### src/rtl/mem_wb_stage.sv
// MEM/WB pipeline register: formats load data, gates register-file writes
// and exports a forwarding copy plus a retired-instruction counter.
module mem_wb_stage #(
  parameter int unsigned DATA_WIDTH = 32,
  parameter int unsigned ADDR_WIDTH = 5,
  parameter int unsigned CNT_WIDTH  = 32
) (
  input  logic                  clk,
  input  logic                  rst,
  input  logic                  stall,
  input  logic                  flush,
  input  logic                  in_valid,
  input  logic                  in_reg_write,
  input  logic                  in_mem_to_reg,
  input  logic [2:0]            in_load_type,
  input  logic [1:0]            in_addr_lsb,
  input  logic [DATA_WIDTH-1:0] in_alu_result,
  input  logic [DATA_WIDTH-1:0] in_mem_rdata,
  input  logic [ADDR_WIDTH-1:0] in_dst,
  output logic                  rf_we,
  output logic [ADDR_WIDTH-1:0] rf_w_addr,
  output logic [DATA_WIDTH-1:0] rf_d_in,
  output logic                  fwd_valid,
  output logic [ADDR_WIDTH-1:0] fwd_addr,
  output logic [DATA_WIDTH-1:0] fwd_data,
  output logic                  misalign_err,
  output logic [CNT_WIDTH-1:0]  retire_cnt
);

  logic [7:0]            byte_sel;
  logic [15:0]           half_sel;
  logic [DATA_WIDTH-1:0] load_fmt;
  logic                  load_misal;
  logic [DATA_WIDTH-1:0] data_d;
  logic                  misal_d;
  logic                  we_d;

  logic                  valid_q;
  logic                  we_q;
  logic [ADDR_WIDTH-1:0] addr_q;
  logic [DATA_WIDTH-1:0] data_q;
  logic                  err_q;
  logic [CNT_WIDTH-1:0]  cnt_q;

  always_comb begin
    byte_sel   = in_mem_rdata[{in_addr_lsb, 3'b000} +: 8];
    half_sel   = in_addr_lsb[1] ? in_mem_rdata[31:16] : in_mem_rdata[15:0];
    load_fmt   = in_mem_rdata;
    load_misal = 1'b0;
    case (in_load_type)
      3'b001: load_fmt = {{(DATA_WIDTH-8){byte_sel[7]}}, byte_sel};
      3'b010: load_fmt = {{(DATA_WIDTH-8){1'b0}}, byte_sel};
      3'b011: begin
        load_fmt   = {{(DATA_WIDTH-16){half_sel[15]}}, half_sel};
        load_misal = in_addr_lsb[0];
      end
      3'b100: begin
        load_fmt   = {{(DATA_WIDTH-16){1'b0}}, half_sel};
        load_misal = in_addr_lsb[0];
      end
      // LW and the unused encodings 101-111
      default: begin
        load_fmt   = in_mem_rdata;
        load_misal = (in_addr_lsb != 2'b00);
      end
    endcase
    data_d  = in_mem_to_reg ? load_fmt : in_alu_result;
    misal_d = in_mem_to_reg & load_misal;
    we_d    = in_valid & in_reg_write & (in_dst != '0) & ~misal_d;
  end

  always_ff @(posedge clk) begin
    if (rst) begin
      valid_q <= 1'b0;
      we_q    <= 1'b0;
      addr_q  <= '0;
      data_q  <= '0;
      err_q   <= 1'b0;
      cnt_q   <= '0;
    end else if (flush) begin
      valid_q <= 1'b0;
      we_q    <= 1'b0;
      addr_q  <= '0;
      data_q  <= '0;
      err_q   <= 1'b0;
    end else if (!stall) begin
      valid_q <= in_valid;
      we_q    <= we_d;
      addr_q  <= in_dst;
      data_q  <= data_d;
      // A bubble carries no load, so it never reports a misalignment
      err_q   <= misal_d & in_valid;
      if (in_valid) cnt_q <= cnt_q + CNT_WIDTH'(1);
    end
  end

  assign rf_we        = we_q & valid_q;
  assign rf_w_addr    = addr_q;
  assign rf_d_in      = data_q;
  assign fwd_valid    = rf_we;
  assign fwd_addr     = rf_w_addr;
  assign fwd_data     = rf_d_in;
  assign misalign_err = err_q;
  assign retire_cnt   = cnt_q;

endmodule

### config.mk
export PLATFORM = asap7
export DESIGN_NAME = mem_wb_stage
export DESIGN_NICKNAME = d
export VERILOG_FILES = /design/src/rtl/mem_wb_stage.sv
export SDC_FILE = /design/constraint.sdc
export NUM_CORES = 1
export LEC_CHECK = 0
export ABC_AREA = 1
export BUFFER_PORTS_ARGS = -buffer_cell BUFx3_ASAP7_75t_R
export CAP_MARGIN = 0
export CORE_MARGIN = 2
export CORE_UTILIZATION = 54
export CORNER = TC
export CTS_BUF_LIST = BUFx4_ASAP7_75t_R BUFx8_ASAP7_75t_R BUFx16f_ASAP7_75t_R
export CTS_CLUSTER_DIAMETER = 10
export DETAILED_ROUTE_END_ITERATION = 16
export PLACE_DENSITY = 0.94
export RECOVER_POWER = 50
export SYNTH_ARGS = -nofsm -noshare
export SYNTH_HDL_FRONTEND = slang
export SYNTH_SLANG_ARGS = --single-unit
### constraint.sdc
# times in ps, capacitances in fF
create_clock -name clk -period 290 [get_ports clk]
set_input_delay 14.5 -clock clk [delete_from_list [all_inputs] [get_ports clk]]
set_output_delay 14.5 -clock clk [all_outputs]
set_load 0.5 [all_outputs]
=== Yosys cells after proc, flatten, opt, wreduce, memory -nomap -nowiden ===
Cells that the tools add are included.

* Flip-flop bits (word level): 72
* Input bits: 81
* Output and inout port bits: 109
* Word-level logic and storage cells: 31

* Add/sub/neg operators: 1
* Eq/ne operators: 4
* Shift-type cells: 1
* Multiplexer cells: 4
* Bitwise logic cells: 9
* Reductions and logical operators: 6

{| class="wikitable"
|+ Operators by type and width
! cell !! number
|-
| 32-bit case mux with 4 select lines || 1
|-
| 32-bit by 1-bit adder with 32-bit output (second input constant) || 1
|-
| 32-bit two-way mux || 1
|-
| 32-bit by 6-bit indexed part select with 8-bit output || 1
|-
| 16-bit two-way mux || 1
|-
| 1-bit AND || 6
|-
| 3-bit by 2-bit equality test with 1-bit output (second input constant) || 2
|-
| 2-bit OR reduction || 3
|-
| 5-bit nonzero test || 1
|-
| 3-bit by 1-bit equality test with 1-bit output (second input constant) || 1
|-
| 3-bit equality test (second input constant) || 1
|-
| 1-bit inverter || 3
|-
| 3-bit AND reduction || 1
|-
| 1-bit case mux with 2 select lines || 1
|-
| 2-bit nonzero test || 1
|}

=== Depth between registers and ports, before layout ===
Gate-level depths: netlist of the first run.

* Depth in word-level cells: 6
* Gate-level depth with buffers: 10
* Mapped depth without buffers: 9

=== Worst setup path before layout of the first run ===
OpenSTA, ideal clock, no wires.

* Path type: register -> register
* From: reg cnt_q[4], in the netlist retire_cnt[4]
* To: reg cnt_q[24], in the netlist retire_cnt[24]
* Setup time: 20.2 ps
* Arrival: 231.9 ps
* Required time: 269.8 ps
* Slack: 38.0 ps
* Cell stages (with the launch flop): 8
* Path buffers: 0
* Period minus slack after synthesis: 252.0 ps
* Path through: DFFHQNx1 -> NOR2x1 -> AND3x1 -> NAND2x1 -> NOR2x2 -> AND2x2 -> AO21x1 -> NOR2x1

* Longest elaborated chain between the ends: 1

{| class="wikitable"
|+ Ends and longest elaborated chain
! element !! RTL line !! text
|-
| from (decl) || 43 || <nowiki>logic [CNT_WIDTH-1:0] cnt_q;</nowiki>
|-
| from (signal assigned) || 93 || <nowiki>if (in_valid) cnt_q <= cnt_q + CNT_WIDTH'(1);</nowiki>
|-
| 32-bit by 1-bit adder with 32-bit output || 93 ||
|}

Every way passes these cells.
A chain may end at the register's enable or synchronous reset.

=== Worst setup path after layout of the first run ===
* From: reg cnt_q[12], in the netlist retire_cnt[12]
* To: reg cnt_q[27], in the netlist retire_cnt[27]

Same word-level chain as after synthesis.

==> results.sh, run 1 <==
export IMPL_pre_cts_ws_ps=26.9
export IMPL_ctsResizeCount=0
export IMPL_clockBufferDepth=2
export IMPL_num_nets_final=1049
export IMPL_first_pass_iters=2
export IMPL_pwr_density_cell_nw_per_um2=6830
export IMPL_wire_per_inst_microns=2.04
export IMPL_port_buffers=189
export IMPL_vdd_drop_max_mv=2.55
export IMPL_r2r_setup_slack_ps=18
export IMPL_synth_area_sq_um=80.6
export IMPL_end_kind="flop"
export IMPL_synth_largest_area_cell="DFFHQNx1"
export IMPL_fp_dieH_microns=16.2
export IMPL_cp_startpoint="retire_cnt[12]"
export IMPL_synth_seq_cells=72
export IMPL_period_share=0.939
export IMPL_first_global_vias=6640
export IMPL_drt_first_iter_violations=75
export IMPL_clkLatencyLatePin_ps=65
export IMPL_grt_usage=0.0990
export IMPL_synth_nets=827
export IMPL_final_min_clock_period_ps=272
export IMPL_ys_warn_count=1
export IMPL_cts_max_level=3
export IMPL_maxCapViolCount=0
export IMPL_synth_comb_area_leader="simple AND/OR/NAND/NOR gates"
export IMPL_rsz0062_at_grt="false"
export IMPL_synth_compound_area_frac=0.289
export IMPL_dieWidth_microns=16.2
export IMPL_synthToLayoutAreaGrowth_pct=25.8
export IMPL_clkTransAtPathRegs_ps=24
export IMPL_grt_overflow=0
export IMPL_hpwl_microns=1680
export IMPL_drive_gt1_frac=0.408
export IMPL_tightest_slew_ps=230
export IMPL_vias_per_cell=6.52
export IMPL_final_common_cell="BUFx2"
export IMPL_cts_tree="done"
export IMPL_synth_top_cell_area_share=0.261
export IMPL_clock_fmax_mhz=3670
export IMPL_numClockSinks=72
export IMPL_grt_max_degree=40
export IMPL_synth_distinct_cells=27
export IMPL_vias=6912
export IMPL_worst_setup_path_type="flop to flop"
export IMPL_syn_area_per_cell_sq_um=0.108
export IMPL_total_power_mw=0.692
export IMPL_worstPathArrival_ps=330
export IMPL_start_util=0.558
export IMPL_status="finished clean"
export IMPL_r2r_end="retire_cnt[27]"
export IMPL_synth_ff_type="DFFHQNx1"
export IMPL_syn_inst=746
export IMPL_nFillCells=719
export IMPL_register_area_sq_um=21.0
export IMPL_fin_skew_ps=4.85
export IMPL_rows=44
export IMPL_r2r_start="retire_cnt[12]"
export IMPL_setup_slack_ps=17.8
export IMPL_synth_xor_xnor_area_share=0.00398
export IMPL_slew_headroom=0.283
export IMPL_cts_root_buf="BUFx4"
export IMPL_synth_area_leaders="DFFHQNx1 26%, OAI21x1 13%, AOI21x1 8.0%"
export IMPL_pin_count=190
export IMPL_crit_path_end="retire_cnt[27]"
export IMPL_dieArea_sq_um=263
export IMPL_gp_congestion=0.569
export IMPL_crit_path_start_kind="flop"
export IMPL_hold_viol_final=0
export IMPL_layout_common_cells="158 x BUFx2, 129 x INVx1, 125 x BUFx3"
export IMPL_worstHoldPathType="primary input to flop"
export IMPL_r2r_cells=9
export IMPL_cts_buffers=9
export IMPL_grt_pass1_wl_microns=3350
export IMPL_drtAntennaViolNets=0
export IMPL_synthArstFlopShare=0
export IMPL_multiInputGateArea_sq_um=48.0
export IMPL_final_setup_viol_count=0
export IMPL_route_detailed_drc=0
export IMPL_core_sq_um=144
export IMPL_p_leak_nw=90.6
export IMPL_antenna_cells=0
export IMPL_cp_required_ps=348
export IMPL_slew_violations=0
export IMPL_synth_simple_area_share=0.305
export IMPL_setup_tns_ps=0
export IMPL_wl_microns=2160
export IMPL_synth_fa_ha_area_frac=0
export IMPL_yosysSeqAreaShare=0.261
export IMPL_path_max_fanout=5
-- through the flow --
step,hold slack (ps),std cells,utilization,instance area [sq um]
5_1_grt,0.372,1060,0.702,101
6_report,2.57,1060,0.702,101
3_3_place_gp,47.8,966,0.661,95.4
3_5_place_dp,48.1,966,0.661,95.4
4_1_cts,0.0759,1056,0.710,102
2_1_floorplan,23.7,746,-,80.6
-- critical path, stage by stage (launching register included) --
cell	delay, ps
DFFHQNx1	71
NOR2x1	33
NAND2x1	28
NOR2x2	20
NAND2x1	19
NOR2x1	24
NAND2x2	21
NOR2x1	22
NOR2x1	16
NOR2x1	11
-- kinds of logic (layout without fill, tap and decap cells) --
group / after synthesis / after routing
buffers and inverters: 203 / 429
xor gates and xnor gates: 2 / 2
and+or+nand+nor: 255 / 255
AOI/OAI and AO/OA: 214 / 214
DFF: 72 / 72
-- per-layer routing --
metal	track usage	routed length (microns)
M5	0.0460	146
M6	0	0
M4	0.0537	316
M2	0.186	670
M3	0.199	1030
M7	0	0
-- cell type report --
| type | count | area share |
|---|---|---|
| multi-input cells | 471 | 0.474 |
| inverters | 131 | 0.0570 |
| clock buffers | 12 | 0.0135 |
| flip-flops and latches | 72 | 0.207 |
| well taps | 88 | 0.0253 |
| repair buffers | 283 | 0.222 |
| clock inverters | 3 | 0.00201 |
-- cells in the mapped netlist, types with 3 or more instances --
cell	n
AND2x2	25
AND3x1	20
AO21x1	49
AOI21x1	55
BUFx2	63
BUFx3	7
DFFHQNx1	72
INVx1	127
INVx2	3
NAND2x1	66
NAND2x2	6
NAND3x1	10
NOR2x1	72
NOR2x2	7
NOR3x1	8
OA21x2	22
OAI21x1	87
OR2x2	36
-- where the power goes --
part / total, mW / internal (mW) / switching (mW)
clock network: 0.192 / 0.0883 / 0.104
registers: 0.306 / 0.301 / 0.00437
logic: 0.194 / 0.0942 / 0.100
-- worst min-delay path by stage --
| stage | startpoint | to | slack (ps) | depth (start not counted) |
|---|---|---|---|---|
| CTS | stall | valid_q | 0.08 | 5 |
| finish | rst | retire_cnt[13] | 3 | 4 |
| global placement | rst | retire_cnt[31] | 48 | 2 |
| floorplan | rst | retire_cnt[24] | 24 | 2 |
| global route | in_dst[3] | fwd_addr[3] | 0.4 | 4 |
| detailed placement | rst | retire_cnt[31] | 48 | 2 |
-- what timing repair did --
action                                 in CTS  in global routing
endpoints found under the hold margin      52                  4
hold buffers                               75                  4
setup buffers                               0                  0
-- registers in the layout, summed over array words and instances, names as in the netlist --
name          flops
fwd_addr          5
fwd_data         32
misalign_err      1
retire_cnt       32
valid_q           1
we_q              1
(Power assumes the default switching activity.)
==> inputs of run 2 (changes only) <==
--- a/config.mk
+++ b/config.mk
@@ -9,13 +9,15 @@
 export BUFFER_PORTS_ARGS = -buffer_cell BUFx3_ASAP7_75t_R
 export CAP_MARGIN = 0
 export CORE_MARGIN = 2
-export CORE_UTILIZATION = 54
+export CORE_UTILIZATION = 49
 export CORNER = TC
 export CTS_BUF_LIST = BUFx4_ASAP7_75t_R BUFx8_ASAP7_75t_R BUFx16f_ASAP7_75t_R
 export CTS_CLUSTER_DIAMETER = 10
 export DETAILED_ROUTE_END_ITERATION = 16
-export PLACE_DENSITY = 0.94
+export MAX_ROUTING_LAYER = M5
+export PLACE_DENSITY = 0.91
 export RECOVER_POWER = 50
 export SYNTH_ARGS = -nofsm -noshare
 export SYNTH_HDL_FRONTEND = slang
 export SYNTH_SLANG_ARGS = --single-unit
+export TNS_END_PERCENT = 20
==> constraint.sdc (replaced) <==
# times in ps, capacitances in fF
create_clock -name clk -period 250 [get_ports clk]
set_input_delay 12.5 -clock clk [delete_from_list [all_inputs] [get_ports clk]]
set_output_delay 12.5 -clock clk [all_outputs]
set_load 0.5 [all_outputs]
==> run 2 against run 1 <==
  * Highest routed layer unchanged
  * Via count increased by 4.5%
  * Sequential share of layout area fell by 1.3 points
  * Largest cell class unchanged
  * Hold slack lost 0.80 ps
  * Register-to-register slack got worse by 16 ps
  * Clock skew fell by 0.70 ps
  * Final cell count grew 6.3%
  * Fmax is 9.5% higher
  * Setup slack lost 16 ps
==> results.sh, run 2 (synthesis results as in run 1) <==
export IMPL_end_kind="flop"
export IMPL_crit_family="simple AND/OR/NAND/NOR gates"
export IMPL_wire_per_inst_microns=2.07
export IMPL_synthToLayoutAreaGrowth_pct=34.2
export IMPL_drtAntennaViolNets=0
export IMPL_start_util=0.509
export IMPL_r2r_setup_slack_ps=1
export IMPL_path_max_fanout=6
export IMPL_slew_violations=0
export IMPL_slowest_stage="DFFHQNx1"
export IMPL_layout_common_cells="233 x BUFx3, 128 x INVx1, 109 x BUFx2"
export IMPL_slew_headroom=0.270
export IMPL_dieArea_sq_um=283
export IMPL_crit_buf_inv=0
export IMPL_finalInstanceArea_sq_um=108
export IMPL_cts_max_level=3
export IMPL_worst_setup_path_type="flop to flop"
export IMPL_first_pass_iters=4
export IMPL_tightest_slew_ps=234
export IMPL_cts_root_buf="BUFx4"
export IMPL_hold_viol_final=0
export IMPL_port_buffers=189
export IMPL_worstHoldPathType="primary input to flop"
export IMPL_clockBufferDepth=2
export IMPL_antenna_cells=0
export IMPL_r2r_start="retire_cnt[1]"
export IMPL_crit_cells=7
export IMPL_cp_required_ps=301
export IMPL_pin_count=190
export IMPL_layout_cells_non_filler=1127
export IMPL_final_common_cell="BUFx3"
export IMPL_cts_buffers=9
export IMPL_wl_microns=2330
export IMPL_drt_first_iter_violations=114
export IMPL_numClockSinks=72
export IMPL_crit_path_end="retire_cnt[16]"
export IMPL_clock_fmax_mhz=4020
export IMPL_gp_congestion=0.627
export IMPL_drive_gt1_frac=0.453
export IMPL_p_leak_nw=104
export IMPL_route_detailed_drc=0
export IMPL_hpwl_microns=1730
export IMPL_grt_pass1_wl_microns=3540
export IMPL_vias=7221
export IMPL_nFillCells=675
export IMPL_grt_max_degree=40
export IMPL_vdd_drop_max_mv=2.60
export IMPL_total_power_mw=0.810
export IMPL_critPathMaxStageDelay_ps=65
export IMPL_status="finished clean"
export IMPL_grt_usage=0.127
export IMPL_rsz0062_at_grt="true"
export IMPL_multiInputGateArea_sq_um=48.5
export IMPL_setup_tns_ps=0
export IMPL_r2r_end="retire_cnt[16]"
export IMPL_final_core_util=0.683
export IMPL_num_nets_final=1112
export IMPL_final_setup_viol_count=0
export IMPL_first_global_vias=7033
export IMPL_cp_startpoint="retire_cnt[1]"
export IMPL_pwr_density_cell_nw_per_um2=7490
export IMPL_crit_path_start_kind="flop"
export IMPL_grt_overflow=0
export IMPL_clkLatencyLatePin_ps=64
export IMPL_path_cells="NOR2x2 -> AND3x1 -> NAND2x1 -> NOR2x1 -> NAND3x1 -> OAI21x1 -> NOR2x1"
export IMPL_vias_per_cell=6.41
export IMPL_period_share=0.994
export IMPL_maxCapViolCount=0
export IMPL_placed_area_sq_um=97.6
export IMPL_clkTransAtPathRegs_ps=23
export IMPL_cts_tree="done"
export IMPL_register_area_sq_um=21.0
export IMPL_worstPathArrival_ps=300
export IMPL_dp_cells=992
export IMPL_final_min_clock_period_ps=249
export IMPL_fin_skew_ps=4.15
export IMPL_core_sq_um=158
export IMPL_fp_dieH_microns=16.8
export IMPL_crit_top_cell="NOR2x1"
export IMPL_r2r_cells=7
export IMPL_dieWidth_microns=16.8
export IMPL_rows=46
==> run 2: area by class of cell <==
class	count	area share
well taps	92	0.0248
clock inverters	4	0.00229
flip-flops and latches	72	0.194
clock buffers	11	0.0111
repair buffers	345	0.266
inverters	131	0.0535
multi-input cells	472	0.448
==> run 2: per-layer routing <==
metal  up-vias  track usage  wire (microns)
M1        2867            -               -
M2        3697        0.179             707
M3         520        0.202            1130
M4         137       0.0583             348
M5           0       0.0390             146
M6           0            -               0
M7           -            -               0
==> run 2: how the worst min path moves through the flow <==
stage	start	end	slack, ps	cells after the start
final	in_mem_rdata[29]	fwd_data[29]	2	6
after global routing	in_mem_rdata[29]	fwd_data[29]	0.2	6
after CTS	in_mem_rdata[26]	fwd_data[26]	0.07	6
after detailed placement	in_reg_write	we_q	52	4
after global placement	in_reg_write	we_q	51	4
after floorplan	rst	retire_cnt[24]	22	2
==> run 2: timing repair <==
item | CTS | global route
hold endpoints to repair | 45 | 1
hold buffers | 106 | 1
gates resized for setup | 2 | 4
pin swaps | 0 | 14
endpoints found under the setup margin | 2 | 13
setup buffers | 1 | 11
gates cloned | 0 | 1
==> run 2: worst reg2reg max path, stage by stage, from the launching register on <==
cell and delay (ps):
DFFHQNx1 65, NOR2x2 27, AND3x1 26, NAND2x1 25, NOR2x1 37, NAND3x1 28
OAI21x1 14, NOR2x1 13
==> run 2: metrics by stage <==
stage | worst slack (ps) | hold WS [ps]
global placement | 2.23 | 51.1
finish | 1.40 | 1.77
CTS | 1.37 | 0.0747
floorplan | 0.329 | 21.7
detailed placement | -2.79 | 51.8
global route | -4.89 | 0.174
==> run 2: power by group <==
group | switching [mW] | total (mW) | internal (mW)
Clock | 0.122 | 0.211 | 0.0896
Combinational | 0.121 | 0.245 | 0.124
Sequential | 0.00503 | 0.354 | 0.349
Total | 0.248 | 0.810 | 0.563
==> inputs of run 3 (changes only) <==
==> constraint.sdc (replaced) <==
# times in ps, capacitances in fF
create_clock -name clk -period 220 [get_ports clk]
set_input_delay 11 -clock clk [delete_from_list [all_inputs] [get_ports clk]]
set_output_delay 11 -clock clk [all_outputs]
set_load 0.5 [all_outputs]
==> run 3 against run 2 <==
  * The run now ends with negative setup slack unresolved
  * Sequential power increased by 14%
  * Combinational power increased by 16%
  * Hold slack improved by 2.0 ps
  * Die area unchanged
  * Clock power increased by 36%
  * Fmax increased by 0.51%
  * Critical endpoint is now retire_cnt[23]
==> results.sh, run 3 (synthesis results as in run 1) <==
export IMPL_status="complete, but fails checks"
export IMPL_violations="negative setup slack"
export IMPL_vias_per_cell=6.56
export IMPL_antenna_cells=0
export IMPL_clockBufferDepth=2
export IMPL_critPathMaxStageDelay_ps=70
export IMPL_worstHoldPathType="primary input to flop"
export IMPL_start_util=0.509
export IMPL_grt_max_degree=50
export IMPL_rsz0062_at_grt="true"
export IMPL_m2_length_microns=777
export IMPL_crit_buf_inv=1
export IMPL_cts_root_buf="BUFx4"
export IMPL_setup_slack_ps=-27.3
export IMPL_wl_m3_microns=1310
export IMPL_tightest_slew_ps=234
export IMPL_wire_per_inst_microns=2.17
export IMPL_clkTransAtPathRegs_ps=27
export IMPL_numClockSinks=72
export IMPL_crit_top_cell="NOR2x1"
export IMPL_r2r_cells=8
export IMPL_drive_gt1_frac=0.487
export IMPL_drtAntennaViolNets=0
export IMPL_port_buffers=189
export IMPL_synthToLayoutAreaGrowth_pct=40.1
export IMPL_slew_violations=0
export IMPL_holdPathEnd="fwd_data[12]"
export IMPL_maxCapViolCount=0
export IMPL_cts_buffers=9
export IMPL_vias=7758
export IMPL_layout_common_cells="207 x BUFx3, 187 x BUFx2, 127 x INVx1"
export IMPL_pwr_density_cell_nw_per_um2=8610
export IMPL_grt_overflow=0
export IMPL_hold_viol_final=0
export IMPL_vdd_drop_max_mv=3.05
export IMPL_grt_usage=0.137
export IMPL_wl_m4_microns=337
export IMPL_final_setup_viol_count=29
export IMPL_final_core_util=0.713
export IMPL_drt_first_iter_violations=100
export IMPL_crit_path_start_kind="flop"
export IMPL_hpwl_microns=1780
export IMPL_core_sq_um=158
export IMPL_cts_tree="done"
export IMPL_dieArea_sq_um=283
export IMPL_grt_pass1_wl_microns=3810
export IMPL_clock_fmax_mhz=4040
export IMPL_r2r_end="retire_cnt[23]"
export IMPL_r2r_setup_slack_ps=-27
export IMPL_r2r_start="retire_cnt[21]"
export IMPL_crit_family="simple AND/OR/NAND/NOR gates"
export IMPL_rows=46
export IMPL_path_cells="BUFx3 -> NOR2x1 -> NAND2x1 -> NOR2x1 -> AND3x1 -> AND2x2 -> OAI21x1 -> AOI21x1"
export IMPL_dieWidth_microns=16.8
export IMPL_route_detailed_drc=0
export IMPL_cp_startpoint="retire_cnt[21]"
export IMPL_p_leak_nw=111
export IMPL_final_min_clock_period_ps=247
export IMPL_first_pass_iters=3
export IMPL_gp_congestion=0.630
export IMPL_end_kind="flop"
export IMPL_fp_dieH_microns=16.8
export IMPL_cts_max_level=3
export IMPL_nFillCells=672
export IMPL_period_share=1.12
export IMPL_num_nets_final=1166
export IMPL_worstPathArrival_ps=299
export IMPL_wl_microns=2560
export IMPL_cp_required_ps=271
export IMPL_slowest_stage="DFFHQNx1"
export IMPL_clkLatencyLatePin_ps=66
export IMPL_crit_cells=8
export IMPL_worst_setup_path_type="flop to flop"
export IMPL_first_global_vias=7450
export IMPL_pin_count=190
export IMPL_fin_skew_ps=4.82
export IMPL_hold_path_cell_count=6
export IMPL_path_max_fanout=4
export IMPL_final_common_cell="BUFx3"
export IMPL_min_from="in_mem_rdata[12]"
export IMPL_slew_headroom=0.270
export IMPL_pre_cts_ws_ps=-28.6
## run 3: cell types whose count changed in the layout (fill, tap and decap cells not counted), sizes merged
cell and delta:
BUF +55
## run 3: repair_timing
item,CTS,global route
pin swaps,1,21
setup buffers,2,9
resized for setup,5,10
gates cloned,1,0
hold buffers,131,0
endpoints found under the hold margin,50,0
endpoints found under the setup margin,24,26
## run 3: worst max-delay path by stage
stage / end / slack (ps)
after floorplan: retire_cnt[22] / -26
after global placement: retire_cnt[15] / -24
after detailed placement: retire_cnt[15] / -29
after CTS: retire_cnt[27] / -25
after global routing: retire_cnt[27] / -36
final: retire_cnt[23] / -27
## run 3: layout make-up
type,count,area (sq um),share of cell area
Clock buffer,12,1.52,0.0134
Clock inverter,4,0.292,0.00258
Inverter,131,5.80,0.0514
Multi-Input combinational cell,472,49.2,0.435
Sequential cell,72,21.0,0.186
Tap cell,92,2.68,0.0238
Timing Repair Buffer,399,32.5,0.288
## run 3: tightest hold or removal path, stage by stage
cell	delay, ps
BUFx3	14
INVx1	12
OAI21x1	12
OAI21x1	11
BUFx2	17
AOI21x1	8
## run 3: stage by stage
step / cell area (sq um) / total power, mW / std cells / hold WS [ps] / TNS, ps
2_1_floorplan: 80.7 / 0.581 / 746 / 20.2 / -377
3_5_place_dp: 101 / 0.657 / 1023 / 49.9 / -382
3_3_place_gp: 101 / 0.654 / 1023 / 49.8 / -263
5_1_grt: 113 / 0.997 / 1182 / 3.55 / -505
4_1_cts: 113 / 0.972 / 1173 / 0.0779 / -284
6_report: 113 / 0.973 / 1182 / 3.81 / -351
## run 3: metal layers
metal,track usage,up-vias,part of all wire
M7,-,-,0
M6,-,0,0
M5,0.0380,0,0.055
M4,0.0518,140,0.13
M3,0.229,597,0.51
M2,0.192,4046,0.30
M1,-,2975,-
## run 3: power by group
group          total, mW  switching [mW]  internal [mW]
clock              0.286           0.152          0.134
sequential         0.403         0.00598          0.397
combinational      0.284           0.142          0.142
total              0.973           0.300          0.673
